$ cat config.mk
export PLATFORM = asap7
export DESIGN_NAME = mux_scan_sequencer
export DESIGN_NICKNAME = d
export VERILOG_FILES = /design/src/rtl/mux_scan_sequencer.sv
export SDC_FILE = /design/constraint.sdc
export NUM_CORES = 1
export LEC_CHECK = 0
export CAP_MARGIN = 5
export CORE_MARGIN = 2.5
export CORE_UTILIZATION = 54
export CORNER = TC
export CTS_CLUSTER_DIAMETER = 50
export DETAILED_ROUTE_END_ITERATION = 8
export DONT_BUFFER_PORTS = 1
export PLACE_DENSITY_LB_ADDON = 0.1
export SLEW_MARGIN = 20
export SYNTH_ARGS = -nofsm -noshare
export SYNTH_HDL_FRONTEND = slang
export SYNTH_SLANG_ARGS = --single-unit
export TNS_END_PERCENT = 10
$ cat constraint.sdc
# times in ps, capacitances in fF
create_clock -name clk -period 220 [get_ports clk]
set_input_delay 11 -clock clk [delete_from_list [all_inputs] [get_ports clk]]
set_output_delay 11 -clock clk [all_outputs]
set_load 0.5 [all_outputs]
$ cat src/rtl/mux_scan_sequencer.sv
// mux_scan_sequencer: steps a 4:1 mux select through channels 0..3.
// On each channel it waits SETTLE_CYCLES, then captures mux_out. After
// channel 3 it presents all four bits as one word with a one-cycle valid.
// Optional feature macro: MUX_SCAN_CHANGE_DET_EN adds a registered
// 'changed' flag comparing each completed sample with the previous one.
//
// state   | meaning
// --------+-----------------------------------------------------------
// IDLE    | waiting for start; sel holds last channel
// SETTLE  | sel driven, counting settle cycles
// CAPTURE | sample mux_out at the closing edge, advance or finish
// DONE    | sample word valid for exactly one cycle
module mux_scan_sequencer #(
  parameter int SETTLE_CYCLES = 1
) (
  input  logic       clk,
  input  logic       rst_n,
  input  logic       start,
  input  logic       mux_out,
  output logic [1:0] sel,
  output logic [3:0] sample,
  output logic       valid,
`ifdef MUX_SCAN_CHANGE_DET_EN
  output logic       changed,
`endif
  output logic       busy
);

  typedef enum logic [1:0] {IDLE, SETTLE, CAPTURE, DONE} state_t;

  localparam logic [3:0] SETTLE_LAST = 4'(SETTLE_CYCLES - 1);

  state_t     state, state_nxt;
  logic [3:0] cnt, cnt_nxt;
  logic [1:0] sel_nxt;
  logic [2:0] shadow, shadow_nxt;
  logic [3:0] sample_nxt;
  logic       valid_nxt, busy_nxt;

  // State, datapath and registered outputs.
  always_ff @(posedge clk or negedge rst_n) begin
    if (!rst_n) begin
      state  <= IDLE;
      cnt    <= '0;
      sel    <= '0;
      shadow <= '0;
      sample <= '0;
      valid  <= 1'b0;
      busy   <= 1'b0;
    end else begin
      state  <= state_nxt;
      cnt    <= cnt_nxt;
      sel    <= sel_nxt;
      shadow <= shadow_nxt;
      sample <= sample_nxt;
      valid  <= valid_nxt;
      busy   <= busy_nxt;
    end
  end

  // Next-state and next-output decode; valid/busy follow the next state so
  // that they are registered alongside it.
  always_comb begin
    state_nxt  = state;
    cnt_nxt    = cnt;
    sel_nxt    = sel;
    shadow_nxt = shadow;
    sample_nxt = sample;
    case (state)
      IDLE: begin
        if (start) begin
          state_nxt = SETTLE;
          sel_nxt   = 2'd0;
          cnt_nxt   = 4'd0;
        end
      end
      SETTLE: begin
        if (cnt == SETTLE_LAST) state_nxt = CAPTURE;
        else                    cnt_nxt   = cnt + 4'd1;
      end
      CAPTURE: begin
        if (sel != 2'd3) begin
          case (sel)
            2'd0:    shadow_nxt[0] = mux_out;
            2'd1:    shadow_nxt[1] = mux_out;
            default: shadow_nxt[2] = mux_out;
          endcase
          sel_nxt   = sel + 2'd1;
          cnt_nxt   = 4'd0;
          state_nxt = SETTLE;
        end else begin
          // Whole word lands on one edge so sample is never partial.
          sample_nxt = {mux_out, shadow};
          state_nxt  = DONE;
        end
      end
      default: state_nxt = IDLE;
    endcase
    busy_nxt  = (state_nxt == SETTLE) || (state_nxt == CAPTURE);
    valid_nxt = (state_nxt == DONE);
  end

`ifdef MUX_SCAN_CHANGE_DET_EN
  logic [3:0] prev, prev_nxt;
  logic       changed_nxt;

  // Compare the word being committed against the previously committed one.
  always_comb begin
    prev_nxt    = prev;
    changed_nxt = changed;
    if ((state == CAPTURE) && (sel == 2'd3)) begin
      changed_nxt = (sample_nxt != prev);
      prev_nxt    = sample_nxt;
    end
  end

  // Previous-sample and change-flag registers.
  always_ff @(posedge clk or negedge rst_n) begin
    if (!rst_n) begin
      prev    <= '0;
      changed <= 1'b0;
    end else begin
      prev    <= prev_nxt;
      changed <= changed_nxt;
    end
  end
`endif

endmodule

==> results by group, run 1 <==
Status
  – Status: finished, final reports clean

Timing
  – Setup violators final: 0
  – Rel. slew slack: 0.771
  – Clock skew: 3.76 ps
  – Worst-margin pin slew: between 70 and 80 ps
  – Min cycle time layout: 214 ps
  – Final Cycle Share: 0.975
  – Fmax achieved: 4.66 GHz
  – RSZ-0062 raised after global routing: false
  – Max-slew violations: 0
  – Final Hold Viols: 0
  – Setup TNS Final: 0 ps

Global route
  – Total grt overflow: 0
  – Global-route wire length before repair: approximately 350 µm
  – Tot GR Track Use: 0.0282
  – Vias in the first global route: roughly 730
  – Largest net degree at the start of global routing: 18

CTS
  – Post-CTS sizing: 0
  – Sink Count: 17
  – Clock Latency Late Sink: between 40 and 50 ps
  – Clock transition at path regs: 31 ps
  – TritonCTS clock tree: built
  – Bufs on Longest Clock Path: 2
  – CTS Buf Count: 3
  – Root Driver: BUFx2
  – H-tree depth: 1

Logic synthesis
  – Ys Warns: 1
  – Mapped cell area: 12.1 µm²
  – #FFs+latches synth: 17
  – Netlist cell types: 25
  – Gate Count Post-Synth: 79
  – Asr flop ratio synth: 1.00
  – Leading register cell type out of synthesis: DFFASRHQNx1
  – Syn_area_per_cell: ~0.15 µm²
  – Sequential share of the synthesized area: 0.533

Run
  – Maxcap violations: 0

Placement
  – Post-Place Cell Area: approximately 14 µm²
  – PortBufs: 0
  – Placer Congestion: 0.488
  – Hpwl dp: 161 µm

Critical path
  – Critical path type: flip-flop to flip-flop
  – Worst EP required: roughly 260 ps
  – Crit end category: flip-flop
  – Type of origin of the critical path: flip-flop
  – Crit path arrival time: 255 ps
  – Crit path max fanout: 4

Finish
  – Share of cells above drive strength 1: 0.376
  – Post-layout util: 0.769
  – Layout net count: 122
  – Antenna Cells: 0
  – Fin area: between 15 and 20 µm²
  – Area Overhead vs Synth: 27.6%

Die
  – Die height: 9.73 µm
  – Die Span X: 9.73 µm
  – Row count: 16
  – Initial Util: 0.602
  – Core area: 20.1 µm²
  – Die area: 94.7 µm²
  – IO Pins: 12

Drt
  – DR vias: 809
  – Final WL: 219 µm
  – Vias per cell: 5.43
  – Drt pass-1 iters: 4
  – Drc violations: 0
  – Wirelength per Cell: between 1 and 1.5 µm
  – Remaining antenna violation count: 0
  – Iteration-0 DRC Markers: 6

Min path
  – Hold Crit Class: input pin to async pin

Power
  – Total power: 0.364 mW
  – Pwr dens: 23600 nW/µm²
  – Static Leakage: 11.2 nW
  – Peak VDD IR: 7.33 mV
==> path summary, 6_finish.rpt <==
check                                      start               endpoint  slack (ps)  cells past startpoint
max                           state[0]$_DFF_PN0_     cnt[1]$_DFFE_PN0P_           6                      4
min                                        rst_n  sample[3]$_DFFE_PN0P_           2                      3
max reg2reg                   state[0]$_DFF_PN0_     cnt[1]$_DFFE_PN0P_           6                      4
min reg2reg                sample[3]$_DFFE_PN0P_  sample[3]$_DFFE_PN0P_          72                      2
max in group asynchronous                  rst_n     cnt[3]$_DFFE_PN0P_         196                      3
min in group clk                         mux_out  shadow[0]$_DFFE_PN0P_           6                      3
==> cell usage in the layout (no fill, tap or decap), types with 2 or more instances in the layout <==
master	count
AND2x2	2
AO21x1	6
BUFx2	11
BUFx3	11
DFFASRHQNx1	17
INVx1	12
NAND2x1	9
NOR2x1	2
OA21x2	11
OR4x1	3
TIEHIx1	17
==> cell families (layout without fill, tap and decap cells) <==
family | after synthesis | count (layout) | synth area share
buf+inv | 16 | 38 | 0.0929
xor+xnor | 1 | 1 | 0.0133
simple gates | 21 | 21 | 0.162
compound gates | 23 | 23 | 0.195
other cells | 1 | 17 | 0.00362
flops | 17 | 17 | 0.533
==> routing by layer <==
| layer | wire length (µm) | GRT usage |
|---|---|---|
| M2 | 80 | 0.0552 |
| M3 | 108 | 0.0564 |
| M4 | 25 | 0.0179 |
| M5 | 5 | 0.00758 |
| M6 | 0 | 0 |
| M7 | 0 | 0 |
==> synthesized netlist by cell type, types with 2 or more instances <==
library cell / n / area share
NAND2x1: 9 / 0.065
AO21x1: 6 / 0.043
OA21x2: 11 / 0.093
OR4x1: 3 / 0.025
INVx1: 12 / 0.043
NOR2x1: 2 / 0.014
DFFASRHQNx1: 17 / 0.53
AND2x2: 2 / 0.014
==> where the power goes <==
part / switching, mW / internal (mW) / leakage [nW]
registers: 0.0232 / 0.125 / 2.83
clock network: 0.0292 / 0.0331 / 0.512
logic: 0.0716 / 0.0825 / 7.90
==> repair_timing <==
item	4_1_cts	5_1_grt
setup buffers	0	4
hold buffers	8	0
endpoints found under the setup margin	0	2
hold endpoints to repair	26	0
==> critical path, stage by stage, from the launching register on <==
cell and delay [ps]:
DFFASRHQNx1 80, BUFx3 32, OR3x1 39, AO21x1 28, AO32x1 31
==> registers in the layout, indices dropped and copies added (netlist names) <==
register,cells
state,2
cnt,4
shadow,3
valid,1
busy,1
sel,2
sample,4
==> per-stage QoR <==
step	cells	hold slack [ps]	worst slack, ps
final	149	1.52	5.55
after global routing	149	1.04	0.153
after CTS	145	0.738	2.64
after detailed placement	133	-9.63	8.37
after global placement	133	-9.60	10.8
after floorplan	95	-10.2	-2.98
==> cell type report <==
| cell class | instances | area, µm² |
|---|---|---|
| Tie cell | 17 | 0.744 |
| Fill cell | 104 | 4.64 |
| Multi-Input combinational cell | 45 | 4.48 |
| Tap cell | 32 | 0.933 |
| Inverter | 14 | 0.714 |
| Timing Repair Buffer | 20 | 1.69 |
| Clock buffer | 4 | 0.423 |
| Sequential cell | 17 | 6.44 |
Power figures use the tool's default switching activity.
==> inputs of run 2 (changes only) <==
Settings changed: PLACE_DENSITY set to 0.74, PLACE_DENSITY_LB_ADDON 0.1 to not set.
==> results by group, run 2 (synthesized netlist as in run 1, its figures left out) <==
Critical path
  – Type of origin of the critical path: flip-flop
  – Worst setup path end: cnt[1]$_DFFE_PN0P_
  – Critical R2R Launch: state[0]$_DFF_PN0_
  – Crit path max fanout: 7 (+3)
  – Worst path cell trace: BUFx3 > OR3x1 > AO21x1 > AO32x1
  – Worst path slowest cell: DFFASRHQNx1
  – Max stage delay on crit path: 80 ps (about the same)
  – Reg2Reg Depth: 4 (unchanged)
  – Critical path type: flip-flop to flip-flop
  – CP startpoint: state[0]$_DFF_PN0_
  – Crit path arrival time: 259 ps (+4 ps)
  – Crit end category: flip-flop
  – Worst EP required: 262 ps (about the same)
  – Terminus of the critical flop-to-flop path: cnt[1]$_DFFE_PN0P_
  – Setup slack, reg-to-reg: 3 ps (-3 ps)

Global route
  – Global-route wire length before repair: 330 µm (-5.7%)
  – Vias in the first global route: 715 (-1.9%)
  – Largest net degree at the start of global routing: 18 (unchanged)
  – Tot GR Track Use: 0.0268 (-0.00144)
  – Total grt overflow: 0 (unchanged)

Drt
  – Wl on M2: 78 µm (-2.5%)
  – Remaining antenna violation count: 0 (unchanged)
  – Vias per cell: 5.55 (+2.3%)
  – Wirelength per Cell: 1.41 µm (-4.0%)
  – DR vias: 811 (+0.25%)
  – Final WL: 206 µm (-5.9%)
  – Drc violations: 0 (unchanged)
  – Iteration-0 DRC Markers: 27 (+21)
  – Drt pass-1 iters: 2 (-2)
  – M3 WL: 91 µm (-16%)
  – M4 wire length: 23 µm (-8.0%)

Finish
  – Commonest cells after routing, fill and taps aside: 17 x DFFASRHQNx1, 17 x TIEHIx1, 12 x INVx1, 12 x BUFx2, 11 x OA21x2
  – Post-route insts no fill: 146 (-2.0%)
  – Biggest regs: cnt: 4 flops, sample: 4 flops, shadow: 3 flops
  – Share of cells above drive strength 1: 0.360 (-0.0164)
  – Area Overhead vs Synth: 23.9%
  – Fin area: 15.0 µm² (-2.9%)
  – Antenna Cells: 0 (unchanged)
  – Layout net count: 119 (-2.5%)

Die
  – Die area: 94.7 µm² (unchanged)
  – Die Span X: 9.73 µm (unchanged)
  – Die height: 9.73 µm (unchanged)
  – Core area: 20.1 µm² (unchanged)
  – Initial Util: 0.602 (unchanged)
  – Row count: 16 (unchanged)
  – IO Pins: 12 (unchanged)

Placement
  – Hpwl dp: 162 µm (+0.37%)
  – Placed cells: 132 (-0.75%)
  – PortBufs: 0 (unchanged)
  – Placer Congestion: 0.503 (+3.0%)
  – Post-Place Cell Area: 13.9 µm² (-0.62%)

Timing
  – Fmax achieved: 4.61 GHz (-1.2%)
  – Clock skew: 4.07 ps (+0.307 ps)
  – Setup violators final: 0 (unchanged)
  – Min cycle time layout: 217 ps (+2.63 ps)
  – Max-slew violations: 0 (unchanged)
  – Rel. slew slack: 0.766 (-0.00555)
  – Worst-margin pin slew: 75.0 ps (+1.78 ps)
  – Final Hold Viols: 0 (unchanged)
  – RSZ-0062 raised after global routing: false
  – Final Cycle Share: 0.987 (+0.0119)

CTS
  – Clock Latency Late Sink: 46 ps (about the same)
  – Clock transition at path regs: 33 ps (+2 ps)
  – Root Driver: BUFx2
  – Sink Count: 17 (unchanged)
  – H-tree depth: 1 (unchanged)
  – CTS Buf Count: 3 (unchanged)
  – TritonCTS clock tree: built
  – Bufs on Longest Clock Path: 2 (unchanged)

Power
  – Peak VDD IR: 7.20 mV (-1.7%)
  – Static Leakage: 10.5 nW (-7.0%)
  – Pwr dens: 22400 nW/µm² (-5.2%)

Run
  – Maxcap violations: 0 (unchanged)

Status
  – Status: finished, final reports clean

Min path
  – Hold Crit Class: input pin to flip-flop
  – WHS Path Cells: 3
## run 2: changes by cell type in the layout (fill, tap and decap cells not counted)
cell and delta:
BUFx2 +1, BUFx10 -1, INVx4 +1, BUFx3 -3, BUFx6f -1
## run 2: worst max-delay path: cells and delay by family (launching register included)
family / cells / cell delay [ps]
compound gates: 2 / 58
simple gates: 1 / 40
buf+inv: 1 / 35
flops: 1 / 80
## run 2: what timing repair did
item | 4_1_cts | 5_1_grt
hold buffers | 9 | 0
resized for setup | 0 | 0
endpoints found under the setup margin | 0 | 4
setup buffers | 0 | 1
hold endpoints to repair | 26 | 0
## run 2: power by group
group	switching (mW)	internal, mW
registers	0.0219	0.125
logic	0.0685	0.0724
clock network	0.0314	0.0163
## run 2: worst min path at each step
stage	start	end	slack, ps
6_report	mux_out	shadow[2]$_DFFE_PN0P_	4
5_1_grt	mux_out	shadow[0]$_DFFE_PN0P_	3
4_1_cts	mux_out	shadow[2]$_DFFE_PN0P_	4
3_5_place_dp	rst_n	cnt[3]$_DFFE_PN0P_	-10
3_3_place_gp	rst_n	cnt[3]$_DFFE_PN0P_	-10
2_1_floorplan	rst_n	busy$_DFF_PN0_	-10
## run 2: metrics by stage
stage          total power, mW  utilization  TNS [ps]  setup slack, ps  hold slack (ps)
2_1_floorplan            0.262            -     -2.98            -2.98            -10.2
3_3_place_gp             0.281        0.694         0             9.03            -9.69
3_5_place_dp             0.282        0.694         0             6.95            -9.68
4_1_cts                  0.334        0.742         0             3.04             3.87
5_1_grt                  0.348        0.746         0             1.34             2.97
6_report                 0.335        0.746         0             2.93             3.83
## run 2: layout make-up
type,instances,area [µm²]
inverter,14,0.714
tap,32,0.933
timing repair buffer,17,1.36
fill,117,5.09
sequential,17,6.44
multi-input combinational,45,4.48
clock buffer,3,0.219
clock inverter,1,0.0875
tie,17,0.744
## run 2: per-layer routing
metal  part of all wire  vias to the layer above  track usage
M3                 0.44                       48       0.0429
M4                 0.11                       14       0.0167
M6                    0                        0            0
M1                    -                      313            -
M7                    0                        -            0
M5                0.058                        0       0.0160
M2                 0.38                      436       0.0573
==> inputs of run 3 (changes only) <==
Settings changed: ABC_AREA set to 1, CORE_UTILIZATION 54 to 55, PLACE_DENSITY 0.74 to 0.76.
==> results by group, run 3 <==
Logic synthesis
  – Netlist cell types: 18 (-28%)
  – #FFs+latches synth: 17 (unchanged)
  – Sequential share of the synthesized area: 0.493 (-0.0399)
  – Post-synth top area share: 0.493 (-0.0399)
  – Syn_area_per_cell: 0.144 µm² (-6.2%)
  – Gate Count Post-Synth: 91 (+15%)
  – Leading register cell type out of synthesis: DFFASRHQNx1
  – Synth area leader: DFFASRHQNx1
  – Top post-synthesis cells by area: DFFASRHQNx1 49%, OAI21x1 9.8%, NAND2x1 8.0%, INVx1 5.4%, AOI21x1 3.6%
  – Top cells by count, synth: 17 x DFFASRHQNx1, 16 x INVx1, 12 x NAND2x1
  – Mapped cell area: 13.1 µm² (+8.1%)
  – Asr flop ratio synth: 1.00 (unchanged)
  – Count leader, synth: DFFASRHQNx1
  – Ys Warns: 1 (unchanged)

Critical path
  – Reg2Reg Depth: 5 (+1)
  – Type of origin of the critical path: flip-flop
  – Crit path arrival time: 242 ps (-17 ps)
  – Terminus of the critical flop-to-flop path: sample[1]$_DFFE_PN0P_
  – Worst path cell trace: NAND2x2 > NOR2x2 > BUFx3 > NAND2x1 > OA21x2
  – Worst EP required: 248 ps (-14 ps)
  – CP delay by family, top: flip-flops
  – Crit end category: flip-flop
  – Setup slack, reg-to-reg: 7 ps (+4 ps)
  – Max stage delay on crit path: 81 ps (+2 ps)
  – Critical path type: flip-flop to flip-flop
  – Critical R2R Launch: state[0]$_DFF_PN0_
  – Crit path max fanout: 8 (+1)
  – Worst path slowest cell: DFFASRHQNx1
  – WP buf/inv: 1 (unchanged)

Power
  – Pwr dens: 26900 nW/µm² (+20%)
  – Total power: 0.420 mW (+25%)
  – Static Leakage: 9.96 nW (-4.8%)
  – Peak VDD IR: 8.22 mV (+14%)

Die
  – Die height: 9.87 µm (+1.5%)
  – IO Pins: 12 (unchanged)
  – Core area: 22.1 µm² (+10%)
  – Die Span X: 9.87 µm (+1.5%)
  – Row count: 17 (+1)
  – Initial Util: 0.592 (-0.0103)
  – Die area: 97.5 µm² (+2.9%)

Timing
  – Min cycle time layout: 213 ps (-3.60 ps)
  – Setup violators final: 0 (unchanged)
  – Setup TNS Final: 0 ps (unchanged)
  – Fmax achieved: 4.68 GHz (+1.7%)
  – RSZ-0062 raised after global routing: false
  – Final Hold Viols: 0 (unchanged)
  – Post-route setup slack: 6.53 ps (+3.60 ps)
  – Rel. slew slack: 0.762 (-0.00354)
  – Clock skew: 3.74 ps (-0.327 ps)
  – Max-slew violations: 0 (unchanged)
  – Final Cycle Share: 0.970 (-0.0164)
  – Worst-margin pin slew: 76.1 ps (+1.13 ps)

CTS
  – Clock transition at path regs: 29 ps (-4 ps)
  – TritonCTS clock tree: built
  – CTS Buf Count: 3 (unchanged)
  – Sink Count: 17 (unchanged)
  – Root Driver: BUFx2
  – Clock Latency Late Sink: 43 ps (-2 ps)
  – H-tree depth: 1 (unchanged)
  – Bufs on Longest Clock Path: 2 (unchanged)

Placement
  – Hpwl dp: 160 µm (-1.1%)
  – PortBufs: 0 (unchanged)
  – Placer Congestion: 0.482 (-4.1%)
  – Setup slack at placement: 9.46 ps (+2.50 ps)
  – Placed cells: 144 (+9.1%)

Finish
  – Commonest cells after routing, fill and taps aside: 17 x DFFASRHQNx1, 17 x TIEHIx1, 15 x INVx1
  – Layout net count: 126 (+5.9%)
  – Biggest regs: cnt: 4 flops, sample: 4 flops, shadow: 3 flops
  – Register area: 6.44 µm² (unchanged)
  – Post-layout util: 0.710 (-0.0365)
  – # fillers: 118 (+0.85%)
  – Post-route insts no fill: 155 (+6.2%)
  – Area Overhead vs Synth: 19.9%
  – Antenna Cells: 0 (unchanged)
  – Share of cells above drive strength 1: 0.256 (-0.103)
  – Area of the multi-input gates: 5.37 µm² (+20%)

Min path
  – Hold Crit Class: input pin to async pin

Drt
  – Final WL: 208 µm (+0.97%)
  – Drt pass-1 iters: 2 (unchanged)
  – Iteration-0 DRC Markers: 5 (-81%)
  – Wirelength per Cell: 1.34 µm (-4.9%)
  – Vias per cell: 5.00 (-10%)
  – Remaining antenna violation count: 0 (unchanged)
  – Drc violations: 0 (unchanged)
  – DR vias: 775 (-4.4%)

Global route
  – Global-route wire length before repair: 333 µm (+0.91%)
  – Largest net degree at the start of global routing: 18 (unchanged)
  – Vias in the first global route: 709 (-0.84%)
  – Total grt overflow: 0 (unchanged)
  – Tot GR Track Use: 0.0269 (+0.0000666)

Run
  – Maxcap violations: 0 (unchanged)

Status
  – Status: finished, final reports clean
[run 3: changes by cell type after synthesis, sizes merged, moves of 2 or more]
cell   before  now
AND2        2    4
NAND2       9   15
OA21       11    3
OR3         1    3
OAI21       1   11
AOI21       1    4
NOR2        2    6
AND3        0    3
INV        14   19
OR4         4    0
AO21        7    4
[run 3: routing by layer]
metal	global-route usage	wire, µm
M2	0.0640	92
M3	0.0442	90
M4	0.0127	18
M5	0.0116	7
M6	0	0
M7	0	0
[run 3: final cells by class]
class	instances	share of cell area
tap	34	0.0633
multi-input combinational	53	0.343
inverter	19	0.0615
tie	17	0.0475
clock buffer	4	0.0186
timing repair buffer	11	0.0549
sequential	17	0.412
[run 3: where the power goes]
| group | switching, mW | total, mW | internal, mW | leakage [nW] |
|---|---|---|---|---|
| logic | 0.113 | 0.192 | 0.0793 | 6.83 |
| registers | 0.0380 | 0.183 | 0.145 | 2.86 |
| clock network | 0.0267 | 0.0452 | 0.0185 | 0.273 |
[run 3: logic make-up (layout without fill, tap and decap cells)]
logic type	after synthesis	after routing	share of synthesized area
and+or+nand+nor	31	31	0.225
AOI/OAI and AO/OA	22	22	0.185
buffers and inverters	20	34	0.0926
DFF	17	17	0.493
other	1	17	0.00335
[run 3: worst register-to-register path: stages (launching register included)]
cell	delay [ps]
DFFASRHQNx1	81
NAND2x2	30
NOR2x2	20
BUFx3	29
NAND2x1	15
OA21x2	23
[run 3: how the worst max path moves through the flow]
stage / startpoint / to / slack (ps) / cells after the start
global route: state[0]$_DFF_PN0_ / sample[1]$_DFFE_PN0P_ / 0.3 / 5
finish: state[0]$_DFF_PN0_ / sample[1]$_DFFE_PN0P_ / 7 / 5
CTS: state[0]$_DFF_PN0_ / sample[1]$_DFFE_PN0P_ / 8 / 5
detailed placement: state[0]$_DFF_PN0_ / cnt[0]$_DFFE_PN0P_ / 9 / 6
global placement: state[0]$_DFF_PN0_ / cnt[0]$_DFFE_PN0P_ / 11 / 6
floorplan: state[1]$_DFF_PN0_ / cnt[0]$_DFFE_PN0P_ / 10 / 6
[run 3: repair_timing]
item / 4_1_cts / 5_1_grt
gates resized for setup: 0 / 1
endpoints found under the hold margin: 22 / 0
hold buffers: 7 / 0
setup buffers: 0 / 0
setup endpoints to repair: 0 / 1
[run 3: through the flow]
stage	hold WS, ps	cell area, µm²
floorplan	-10.2	13.8
global placement	-9.65	14.8
detailed placement	-9.71	14.8
CTS	2.72	15.6
global route	2.33	15.7
finish	2.43	15.7
